==> config.mk <==
export PLATFORM = asap7
export DESIGN_NAME = countup_debounced
export DESIGN_NICKNAME = d
export VERILOG_FILES = /design/src/rtl/countup_debounced.sv
export SDC_FILE = /design/constraint.sdc
export NUM_CORES = 1
export LEC_CHECK = 0
export BUFFER_PORTS_ARGS = -buffer_cell BUFx2_ASAP7_75t_R
export CAP_MARGIN = 20
export CORE_ASPECT_RATIO = 1.5
export CORE_MARGIN = 1.5
export CORE_UTILIZATION = 35
export CORNER = TC
export CTS_BUF_LIST = BUFx8_ASAP7_75t_R
export CTS_CLUSTER_DIAMETER = 10
export DETAILED_ROUTE_END_ITERATION = 7
export PLACE_DENSITY = 0.61
export SLEW_MARGIN = 5
export SYNTH_ARGS = -nofsm -noshare
export SYNTH_HDL_FRONTEND = slang
export SYNTH_SLANG_ARGS = --single-unit
export TNS_END_PERCENT = 10
==> constraint.sdc <==
# times in ps, capacitances in fF
create_clock -name clk -period 360 [get_ports clk]
set_input_delay 18 -clock clk [delete_from_list [all_inputs] [get_ports clk]]
set_output_delay 18 -clock clk [all_outputs]
set_load 2 [all_outputs]
==> src/rtl/countup_debounced.sv <==
// countup_debounced: button-driven up-counter with a two-flop synchroniser,
// a stable-level debouncer, rising-edge press detection and a two-digit
// seven-segment readout of the count.
module countup_debounced #(
    parameter int N               = 6,
    parameter int DEBOUNCE_CYCLES = 50000,
    parameter bit WRAP            = 1'b0
) (
    input  logic         clk,
    input  logic         reset,
    input  logic         increase,
    input  logic         clear,
    output logic [N-1:0] count,
    output logic         full,
    output logic [6:0]   d0,
    output logic [6:0]   d1
);

    localparam int            CW   = $clog2(DEBOUNCE_CYCLES + 1);
    localparam logic [CW-1:0] LAST = CW'(DEBOUNCE_CYCLES - 1);
    localparam logic [N-1:0]  MAX  = '1;

    logic [1:0]    sync_q;   // [0] = s1, [1] = s2
    logic          s2;
    logic          deb;
    logic          deb_q;
    logic [CW-1:0] deb_cnt;
    logic          inc_pulse;
    logic [3:0]    hi_nib;

    assign s2 = sync_q[1];

    // Two-flop synchroniser for the asynchronous button level.
    always_ff @(posedge clk or posedge reset) begin
        if (reset) sync_q <= '0;
        else       sync_q <= {sync_q[0], increase};
    end

    // Accept a new level only after it has differed from deb for DEBOUNCE_CYCLES cycles.
    always_ff @(posedge clk or posedge reset) begin
        if (reset) begin
            deb     <= 1'b0;
            deb_cnt <= '0;
        end else if (s2 == deb) begin
            deb_cnt <= '0;
        end else if (deb_cnt == LAST) begin
            deb     <= s2;
            deb_cnt <= '0;
        end else begin
            deb_cnt <= deb_cnt + 1'b1;
        end
    end

    // Delayed debounced level for rising-edge detection.
    always_ff @(posedge clk or posedge reset) begin
        if (reset) deb_q <= 1'b0;
        else       deb_q <= deb;
    end

    assign inc_pulse = deb & ~deb_q;

    // Count register: clear wins, then a press advances with saturate or wrap at MAX.
    always_ff @(posedge clk or posedge reset) begin
        if (reset) begin
            count <= '0;
        end else if (clear) begin
            count <= '0;
        end else if (inc_pulse) begin
            if (count != MAX) count <= count + 1'b1;
            else if (WRAP)    count <= '0;
        end
    end

    // Active-low segments, bit order {g,f,e,d,c,b,a}.
    function automatic logic [6:0] seg7(input logic [3:0] v);
        logic [6:0] s;
        case (v)
            4'h0: s = 7'b1000000;
            4'h1: s = 7'b1111001;
            4'h2: s = 7'b0100100;
            4'h3: s = 7'b0110000;
            4'h4: s = 7'b0011001;
            4'h5: s = 7'b0010010;
            4'h6: s = 7'b0000010;
            4'h7: s = 7'b1111000;
            4'h8: s = 7'b0000000;
            4'h9: s = 7'b0010000;
            4'hA: s = 7'b0001000;
            4'hB: s = 7'b0000011;
            4'hC: s = 7'b1000110;
            4'hD: s = 7'b0100001;
            4'hE: s = 7'b0000110;
            default: s = 7'b0001110;
        endcase
        return s;
    endfunction

    assign hi_nib = 4'(count[N-1:4]);
    assign full   = (count == MAX);
    assign d0     = seg7(count[3:0]);
    assign d1     = seg7(hi_nib);

endmodule
==> reports/metrics.cfg, run 1 <==
[floorplanning]
start_util_pct = 35.9
io_pins = 25
die_y_um = 12.7
dieArea_um2 = 120
fp.dieW_um = 9.44
num_rows = 35
core_area_um2 = 60.7

[drt]
firstDrtPassIters = 2
antenna_left = 0
vias_per_cell = 5.67
routed_wl_um = 401
route.detailed.drc = 0
drt-initial-drc-count = 46
wire_per_inst_um = 1.46
num_vias = 1553

[min_path]
hold_class = input pin to flip-flop
holdPathStages = 3

[final_layout]
n_antenna_cell = 0
nets = 210
multi_input_area_um2 = 10.6
num-fill-cells = 324
drive_above_1_share_pct = 28.4
regArea_um2 = 9.86
fin_util_pct = 44.2
areaGrowthSynthToFinish_pct = 23.2

[worst_setup_path]
path_buf_inv = 3
crit_chain = BUFx3, INVx1, AND3x1, AO21x1, AO22x1, BUFx2
cp-end-kind = output port
setup.worst_path.start_class = flip-flop
crit_path_max_incr_delay_ps = 87
critPathMaxFanout = 8
critPathArrivalTime_ps = 289
critPathKind = flip-flop to output port
cp_slowest_cell = DFFASRHQNx1
path_delay_family = buffers and inverters
critPathRequiredTime_ps = 342
r2r_cells = 4
worst-path-stages = 6

[power_and_ir_drop]
power_switching_mw = 0.0330
power.total_mw = 0.115
vdd_drop_max_mv = 1.50
p_per_area_nw_per_um2 = 4280
combPwrFrac_pct = 7.6
p_clk_share_pct = 47.4
p_leak_nw = 20.1
swShare_pct = 28.8
power_frac_seq_pct = 45.0
internal_power_mw = 0.0817

[global_route]
grt_max_degree = 27
overflow = 0
top_usage_layer = M3
use_m2_pct = 8.14
use_m3_pct = 9.14
grt_usage_pct = 4.11
grt_pass1_wl_um = 649
grt_use_m4_pct = 0.928
grt_pass1_vias = 1441

[cts]
cts.sinks = 26
cts-root-buf = BUFx8
cts.path.max_buffers = 2
postCtsSetupBuffers = 0
clk_latency_ps = 46
numCtsBuffers = 3
cts-htree-levels = 1
cts_tree = built
cts.clk_slew.worst_paths_ps = 17

[logic_synthesis]
ys_async_sr_fraction_pct = 100
syn_inst = 157
syn-cell-area_um2 = 21.8
synth_seq_cells = 26
yosysWarnings = 1
syn_area_per_cell_um2 = 0.139
ys.flop_type = DFFASRHQNx1
ys_types = 28
yosysSeqAreaShare_pct = 45.2

[placed_design]
routabilityCongestion = 0.498
hpwl_um = 306
numPortBuffers = 23

[timing]
tightest_slew_ps = 211
period_share_pct = 85.4
timing.slew.headroom_pct = 34.0
setup_tns_ps = 0
rsz0062_at_grt = no
finalSetupViolCount = 0
skew_ps = 2.06
drv_slew = 0
min_period_ps = 307
max_freq_mhz = 3250
hold_viol = 0

[run_status]
status = finished clean

[job]
cap_violations = 0

power by group through the flow:
stage,combinational (mW),sequential [mW],clock (mW)
2_1_floorplan,0.00709,0.0528,0
3_3_place_gp,0.00805,0.0529,0
3_5_place_dp,0.00805,0.0530,0
4_1_cts,0.00878,0.0517,0.0544
5_1_grt,0.00941,0.0517,0.0571
6_report,0.00875,0.0517,0.0543
stage by stage:
stage                     worst slack [ps]  area (um2)  hold slack, ps  instances
final                                 52.7        26.8            5.93        274
after global routing                  42.7        26.8            5.78        274
after CTS                             51.6        26.8            5.75        274
after detailed placement              93.7        26.0            23.9        267
after global placement                95.8        26.0            23.5        267
after floorplan                        105        22.9            7.62        182
layer usage:
layer | share of wire (%) | up-vias | routed length, um
M1 | - | 603 | -
M2 | 37 | 881 | 147
M3 | 56 | 55 | 223
M4 | 4.5 | 14 | 18
M5 | 3.0 | 0 | 12
M6 | 0 | 0 | 0
M7 | 0 | - | 0
worst paths after layout:
path | from | endpoint | slack [ps]
worst max-delay path | count[0]$_DFFE_PP0P_ | d0[1] | 53
worst min-delay path | increase | sync_q[0]$_DFF_PP0_ | 6
worst max register to register | deb_cnt[0]$_DFF_PP0_ | deb_cnt[14]$_DFF_PP0_ | 90
worst min register to register | sync_q[0]$_DFF_PP0_ | sync_q[1]$_DFF_PP0_ | 47
max in group asynchronous | reset | count[2]$_DFFE_PP0P_ | 302
min in group asynchronous | reset | sync_q[1]$_DFF_PP0_ | 21
flip-flops by register name, indices dropped and copies added, names as in the netlist:
| signal | cells |
|---|---|
| deb_cnt | 16 |
| count | 6 |
| sync_q | 2 |
| deb | 1 |
| deb_q | 1 |
cell type report:
cell class	instances	area share, %
Tie cell	27	4.40
Multi-Input combinational cell	107	39.5
Sequential cell	26	36.7
Clock buffer	3	1.96
Timing Repair Buffer	28	7.66
Tap cell	70	7.61
Inverter	13	2.12
logic make-up after synthesis:
group / after synthesis / synth area share [%]
other cells: 2 / 0.402
simple gates: 72 / 30.0
buf+inv: 22 / 5.69
xor+xnor: 5 / 3.75
flops: 26 / 45.2
fa+ha+maj: 1 / 0.602
compound gates: 29 / 14.3
placed cells by master, fill, tap and decap left out, drive strengths merged:
| cell | count |
|---|---|
| AND2 | 7 |
| AND3 | 18 |
| AND4 | 1 |
| AO21 | 10 |
| AO22 | 1 |
| AO32 | 2 |
| AOI21 | 2 |
| AOI211 | 1 |
| BUF | 31 |
| DFFASRHQN | 26 |
| INV | 13 |
| MAJ | 1 |
| NAND2 | 16 |
| NOR2 | 5 |
| OA21 | 3 |
| OA211 | 4 |
| OAI21 | 6 |
| OR2 | 6 |
| OR3 | 10 |
| OR4 | 7 |
| OR5 | 2 |
| TIEHI | 26 |
| TIELO | 1 |
| XNOR2 | 2 |
| XOR2 | 3 |
Yosys cell counts, drive strengths merged, types with 2 or more instances:
cell        n  area share, %
NAND2      16            6.4
OR4         7            3.3
OR3        10            4.0
OR2         6            2.5
OR5         2            1.2
AO21       10            4.0
BUF         9            3.1
XNOR2       2            1.5
AO32        2            1.1
XOR2        3            2.2
INV        13            2.6
AND3       18            7.2
OA21        3            1.4
OAI21       6            3.2
DFFASRHQN  26             45
OA211       4            2.1
NOR2        5            2.0
AOI21       2            1.1
AND2        7            2.8
worst register-to-register path, delay by kind of cell (launching register included):
kind	cells	stage delay [ps]
compound gates	2	77
flops	1	80
simple gates	2	108
repair_timing:
action	CTS	global route
hold endpoints to repair	2	0
hold buffers	4	0
resized for setup	0	0
Note: power is estimated with default switching activity, not from simulation.
==> run 2: changes to the inputs <==
ABC_AREA = 1   (was not set)
CTS_CLUSTER_DIAMETER = not set   (was 10)
==> run 2 against run 1 <==
Non-clock buffer count down 2. Combinational power up 20%. Critical endpoint is now d0[0]. Critical path depth unchanged. Maximum frequency up 1.5%. Routed wire length up 13%. Power up 9.7%. Critical path type unchanged. Global-route usage up 0.061 points. Register-to-register slack better by 19 ps.
==> reports/metrics.cfg, run 2 <==
[drt]
firstDrtPassIters = 2  ; unchanged
num_vias = 1709  ; +10%
antenna_left = 0  ; unchanged
routed_wl_um = 452  ; +13%
drt-initial-drc-count = 33  ; -28%
wire_per_inst_um = 1.41  ; -3.8%
vias_per_cell = 5.32  ; -6.1%
route.detailed.drc = 0  ; unchanged

[cts]
cts.path.max_buffers = 2  ; unchanged
cts-htree-levels = 1  ; unchanged
cts-root-buf = BUFx8
cts_resized = 0  ; unchanged
cts.sinks = 26  ; unchanged
cts_tree = built
clk_latency_ps = 46  ; about the same
cts.clk_slew.worst_paths_ps = 18  ; about the same
postCtsSetupBuffers = 0  ; unchanged
numCtsBuffers = 3  ; unchanged

[worst_setup_path]
critPathKind = flip-flop to output port
cp-end-kind = output port
critPathArrivalTime_ps = 285  ; -5 ps
path_common_cell = AO21x1
cp_slowest_cell = DFFASRHQNx1
r2r_cells = 5  ; +1
crit_chain = INVx2, NOR2x1, AO21x1, AO21x1, AND2x2, BUFx2
setup.worst_path.start_class = flip-flop
regToRegEndpoint = count[2]$_DFFE_PP0P_
critPathMaxFanout = 7  ; -1
r2r_start = count[3]$_DFFE_PP0P_
critPathRequiredTime_ps = 342  ; about the same
crit_path_max_incr_delay_ps = 92  ; +5 ps
reg2reg_slack_ps = 109  ; +19 ps

[logic_synthesis]
syn_area_per_cell_um2 = 0.131  ; -5.3%
yosys.area.top_type = DFFASRHQNx1
yosysWarnings = 1  ; unchanged
synth_common_cells = 29 x NOR2x1, 26 x DFFASRHQNx1, 25 x NAND2x1
yosysSeqAreaShare_pct = 38.1  ; -7.2 points
synth_top_area_share_pct = 38.1  ; -7.2 points
synth_seq_cells = 26  ; unchanged
synth.area.top_cells = DFFASRHQNx1 38%, NOR2x1 9.8%, NAND2x1 8.4%, AO21x1 4.7%, AOI21x1 4.1%
syn_inst = 197  ; +25%
ys_types = 29  ; +3.6%
ys_async_sr_fraction_pct = 100  ; unchanged
syn-cell-area_um2 = 25.9  ; +19%
yosysMostFrequentCell = NOR2x1
ys.flop_type = DFFASRHQNx1

[min_path]
min_to = sync_q[0]$_DFF_PP0_
holdPathStages = 3  ; unchanged
min_from = increase
hold_class = input pin to flip-flop

[final_layout]
reg.largest.list = deb_cnt: 16 flops, count: 6 flops, sync_q: 2 flops
areaGrowthSynthToFinish_pct = 20.2
drive_above_1_share_pct = 28.6  ; +0.14 points
nets = 250  ; +19%
top_register = deb_cnt
multi_input_area_um2 = 13.9  ; +31%
n_antenna_cell = 0  ; unchanged
regArea_um2 = 9.86  ; unchanged
largest_reg_flops = 16  ; unchanged
final_common_cell = NOR2x1
final_area_um2 = 31.1  ; +16%
mostFrequentLayoutCells = 29 x NOR2x1, 26 x DFFASRHQNx1, 26 x TIEHIx1, 26 x BUFx2, 25 x NAND2x1
num-fill-cells = 389  ; +20%
fin_util_pct = 43.5  ; -0.64 points

[floorplanning]
num_rows = 38  ; +8.6%
io_pins = 25  ; unchanged
fp.dieW_um = 10.0  ; +6.2%
core_area_um2 = 71.5  ; +18%
start_util_pct = 36.2  ; +0.36 points
die_y_um = 13.5  ; +6.9%
dieArea_um2 = 136  ; +13%

[job]
cap_violations = 0  ; unchanged

[timing]
drv_slew = 0  ; unchanged
tightest_slew_ps = 219  ; +7.62 ps
timing.slew.headroom_pct = 31.6  ; -2.4 points
max_freq_mhz = 3300  ; +1.5%
fin_hold_ws_ps = 7.03  ; +1.10 ps
finalSetupViolCount = 0  ; unchanged
hold_viol = 0  ; unchanged
period_share_pct = 84.1  ; -1.3 points
setup_tns_ps = 0  ; unchanged
min_period_ps = 303  ; -4.63 ps
skew_ps = 2.28  ; +0.224 ps
rsz0062_at_grt = no

[global_route]
grt_max_degree = 27  ; unchanged
overflow = 0  ; unchanged
grt_pass1_wl_um = 741  ; +14%
grt_pass1_vias = 1630  ; +13%
grt_usage_pct = 4.17  ; +0.061 points

[power_and_ir_drop]
vdd_drop_max_mv = 1.56  ; +3.8%
p_per_area_nw_per_um2 = 4040  ; -5.4%
p_leak_nw = 22.3  ; +11%

[run_status]
status = finished clean

[placed_design]
numPortBuffers = 23  ; unchanged
placed_cell_area_um2 = 30.2  ; +16%
hpwl_um = 362  ; +19%
routabilityCongestion = 0.553  ; +11%

-- run 2: cell types whose count changed in the layout (fill, tap and decap cells not counted), moves of 7 or more --
cell and delta:
OR3x1 -9, INVx1 +7, NAND2x1 +9, NOR2x1 +24, AOI21x1 +7, AND3x1 -11
-- run 2: layout make-up --
cell class / count / area share [%]
Clock buffer: 4 / 2.25
Sequential cell: 26 / 31.7
Multi-Input combinational cell: 135 / 44.8
Tie cell: 27 / 3.80
Tap cell: 76 / 7.12
Timing Repair Buffer: 26 / 6.09
Inverter: 27 / 4.31
-- run 2: cell families (layout without fill, tap and decap cells) --
kind of cell	after synthesis	in the layout	share of synthesized area [%]
simple gates	89	89	34.1
compound gates	41	41	16.6
buf+inv	34	57	7.83
flops	26	26	38.1
xor+xnor	5	5	3.10
other cells	2	27	0.338
-- run 2: per-layer routing --
metal | routed length [um] | up-vias | part of all wire (%) | track usage [%]
M7 | 0 | - | 0 | 0
M2 | 160 | 947 | 35 | 8.12
M6 | 0 | 0 | 0 | 0
M5 | 12 | 0 | 2.7 | 1.29
M4 | 25 | 14 | 5.5 | 1.03
M3 | 254 | 62 | 56 | 9.60
M1 | - | 686 | - | -
-- run 2: worst max path at each step --
| stage | startpoint | end | depth (start not counted) |
|---|---|---|---|
| finish | count[1]$_DFFE_PP0P_ | d0[0] | 6 |
| detailed placement | count[1]$_DFFE_PP0P_ | d0[0] | 6 |
| global placement | count[1]$_DFFE_PP0P_ | d0[0] | 6 |
| global route | count[1]$_DFFE_PP0P_ | d0[0] | 6 |
| CTS | count[1]$_DFFE_PP0P_ | d0[0] | 6 |
| floorplan | deb_cnt[0]$_DFF_PP0_ | deb_cnt[8]$_DFF_PP0_ | 5 |
-- run 2: where the power goes --
| part | switching [mW] | leakage, nW | internal (mW) |
|---|---|---|---|
| Combinational | 0.00744 | 17.6 | 0.00304 |
| Clock | 0.0263 | 0.955 | 0.0378 |
| Sequential | 0.00129 | 3.77 | 0.0500 |
-- run 2: what timing repair did --
| action | CTS | global route |
|---|---|---|
| hold endpoints to repair | 2 | 0 |
| endpoints found under the setup margin | 0 | 0 |
| hold buffers | 3 | 0 |
-- run 2: per-stage QoR --
step           setup slack (ps)  power, mW  instances
2_1_floorplan               132     0.0611        222
5_1_grt                    48.6      0.130        321
3_3_place_gp                111     0.0625        314
3_5_place_dp                111     0.0625        314
4_1_cts                    58.3      0.127        321
6_report                   57.3      0.126        321
-- run 2: worst max-delay path, delay by kind of cell (launching register included) --
family                 cells  cell delay (ps)
AO/OA/AOI/OAI              2               55
buffers and inverters      2               50
flip-flops                 1               92
AND/OR/NAND/NOR            2               41
==> run 3: changes to the inputs <==
clock period = 279 ps   (was 360 ps; I/O delays follow)
==> run 3 against run 2 <==
Global-route usage increased by 0.086 points. Critical path depth up 1. Routed wire length shrank 0.22%. First-iteration DRC count fell by 3.0%. Clock skew increased by 1.3 ps. Die area is the same. Final area is 2.3% higher. Hold slack got worse by 1.8 ps.
==> reports/metrics.cfg, run 3 (synthesis gave the netlist of run 2 again) <==
[worst_setup_path]
path_buf_inv = 3  ; +1
path_common_cell = AO21x1
crit_chain = BUFx3, INVx2, NOR2x1, AO21x1, AO21x1, AND2x2, BUFx2
crit_path_max_incr_delay_ps = 56  ; -36 ps
setup.worst_path.start_class = flip-flop
critPathMaxFanout = 6  ; -1
path_delay_family = buffers and inverters
cp-end-kind = output port
cp_slowest_cell = DFFASRHQNx1
critPathRequiredTime_ps = 265  ; -77 ps
reg2reg_slack_ps = 39  ; -71 ps
critPathKind = flip-flop to output port
critPathArrivalTime_ps = 257  ; -28 ps

[global_route]
grt_max_degree = 27  ; unchanged
grt_usage_pct = 4.26  ; +0.086 points
overflow = 0  ; unchanged
grt_pass1_vias = 1719  ; +5.5%
grt_pass1_wl_um = 751  ; +1.3%

[cts]
cts.path.max_buffers = 2  ; unchanged
numCtsBuffers = 3  ; unchanged
cts-htree-levels = 1  ; unchanged
cts_tree = built
cts-root-buf = BUFx8
cts.sinks = 26  ; unchanged
clk_latency_ps = 48  ; +2 ps
cts.clk_slew.worst_paths_ps = 19  ; about the same

[placed_design]
routabilityCongestion = 0.550  ; -0.67%
hpwl_um = 364  ; +0.47%
place_inst = 316  ; +0.64%
numPortBuffers = 23  ; unchanged

[final_layout]
reg.largest.list = deb_cnt: 16 flops, count: 6 flops, sync_q: 2 flops
n_antenna_cell = 0  ; unchanged
regArea_um2 = 9.86  ; unchanged
num-fill-cells = 417  ; +7.2%
areaGrowthSynthToFinish_pct = 23.0
fin_util_pct = 44.6  ; +1.0 points
mostFrequentLayoutCells = 29 x NOR2x1, 27 x BUFx2, 26 x DFFASRHQNx1, 26 x TIEHIx1, 25 x NAND2x1
largest_reg_flops = 16  ; unchanged
final_common_cell = NOR2x1
top_register = deb_cnt
stdcell_count = 330  ; +2.8%
nets = 259  ; +3.6%
multi_input_area_um2 = 13.9  ; unchanged
drive_above_1_share_pct = 31.1  ; +2.5 points

[floorplanning]
fp.dieW_um = 10.0  ; unchanged
die_y_um = 13.5  ; unchanged
io_pins = 25  ; unchanged
core_area_um2 = 71.5  ; unchanged
start_util_pct = 36.2  ; unchanged
num_rows = 38  ; unchanged
dieArea_um2 = 136  ; unchanged

[power_and_ir_drop]
p_leak_nw = 24.1  ; +8.0%
p_per_area_nw_per_um2 = 4830  ; +19%
swShare_pct = 30.5  ; +2.7 points
power_frac_seq_pct = 43.0  ; +2.3 points
internal_power_mw = 0.107  ; +18%
power_switching_mw = 0.0469  ; +34%
p_clk_share_pct = 48.0  ; -2.9 points
vdd_drop_max_mv = 2.09  ; +34%
combPwrFrac_pct = 9.0  ; +0.7 points

[timing]
setup_tns_ps = 0  ; unchanged
period_share_pct = 97.1
max_freq_mhz = 3690
hold_viol = 0  ; unchanged
rsz0062_at_grt = no
tightest_slew_ps = 216  ; -2.50 ps
drv_slew = 0  ; unchanged
finalSetupViolCount = 0  ; unchanged
skew_ps = 3.54  ; +1.26 ps
min_period_ps = 271
timing.slew.headroom_pct = 32.4  ; +0.78 points
fin_hold_ws_ps = 5.24  ; -1.79 ps

[drt]
route.detailed.drc = 0  ; unchanged
firstDrtPassIters = 4  ; +2
antenna_left = 0  ; unchanged
wire_per_inst_um = 1.37  ; -2.9%
vias_per_cell = 5.22  ; -1.9%
num_vias = 1723  ; +0.82%
routed_wl_um = 451  ; -0.22%
drt-initial-drc-count = 32  ; -3.0%

[run_status]
status = finished clean

[job]
cap_violations = 0  ; unchanged

[min_path]
hold_class = input pin to flip-flop

==> run 3: per-stage QoR <==
step / area [um2] / setup slack (ps) / power [mW]
2_1_floorplan: 27.0 / 50.8 / 0.0789
3_3_place_gp: 30.4 / 32.8 / 0.0807
3_5_place_dp: 30.4 / 32.9 / 0.0808
4_1_cts: 31.4 / 0.174 / 0.155
5_1_grt: 31.8 / 0.385 / 0.160
6_report: 31.8 / 8.20 / 0.154
==> run 3: power by group through the flow <==
| stage | Combinational (mW) | Clock (mW) | Sequential [mW] |
|---|---|---|---|
| after floorplan | 0.0111 | 0 | 0.0677 |
| after global placement | 0.0129 | 0 | 0.0678 |
| after detailed placement | 0.0129 | 0 | 0.0679 |
| after CTS | 0.0137 | 0.0756 | 0.0661 |
| after global routing | 0.0149 | 0.0789 | 0.0660 |
| final | 0.0138 | 0.0738 | 0.0661 |
==> run 3: worst paths after layout <==
check | from | end | depth (start not counted)
worst max-delay path | count[1]$_DFFE_PP0P_ | d0[0] | 7
worst min-delay path | clear | count[3]$_DFFE_PP0P_ | 4
worst max register to register | deb_cnt[0]$_DFF_PP0_ | deb_cnt[9]$_DFF_PP0_ | 6
worst min register to register | sync_q[0]$_DFF_PP0_ | sync_q[1]$_DFF_PP0_ | 1
max in group asynchronous | reset | deb_cnt[9]$_DFF_PP0_ | 2
min in group asynchronous | reset | deb_q$_DFF_PP0_ | 2
==> run 3: timing repair <==
action,4_1_cts,5_1_grt
gates cloned,0,0
hold buffers,3,1
hold endpoints to repair,2,1
setup endpoints to repair,4,4
setup buffers,2,4
pin swaps,1,0
gates resized for setup,0,1
==> run 3: routing by layer <==
metal	vias up	routed length (um)	track usage, %
M4	19	27	0.996
M3	66	253	10.1
M1	704	-	-
M2	934	156	7.79
M7	-	0	0
M6	0	0	0
M5	0	14	1.47
==> run 3: final cells by class <==
class	instances	area share, %
Multi-Input combinational cell	135	43.7
Sequential cell	26	31.0
Timing Repair Buffer	35	8.56
Tap cell	76	6.96
Inverter	27	4.21
Tie cell	27	3.71
Clock buffer	3	1.65
Clock inverter	1	0.229
==> run 3: tightest hold or removal path: stages <==
cell	delay, ps
BUFx2	13
BUFx2	17
AO21x1	15
AOI21x1	8
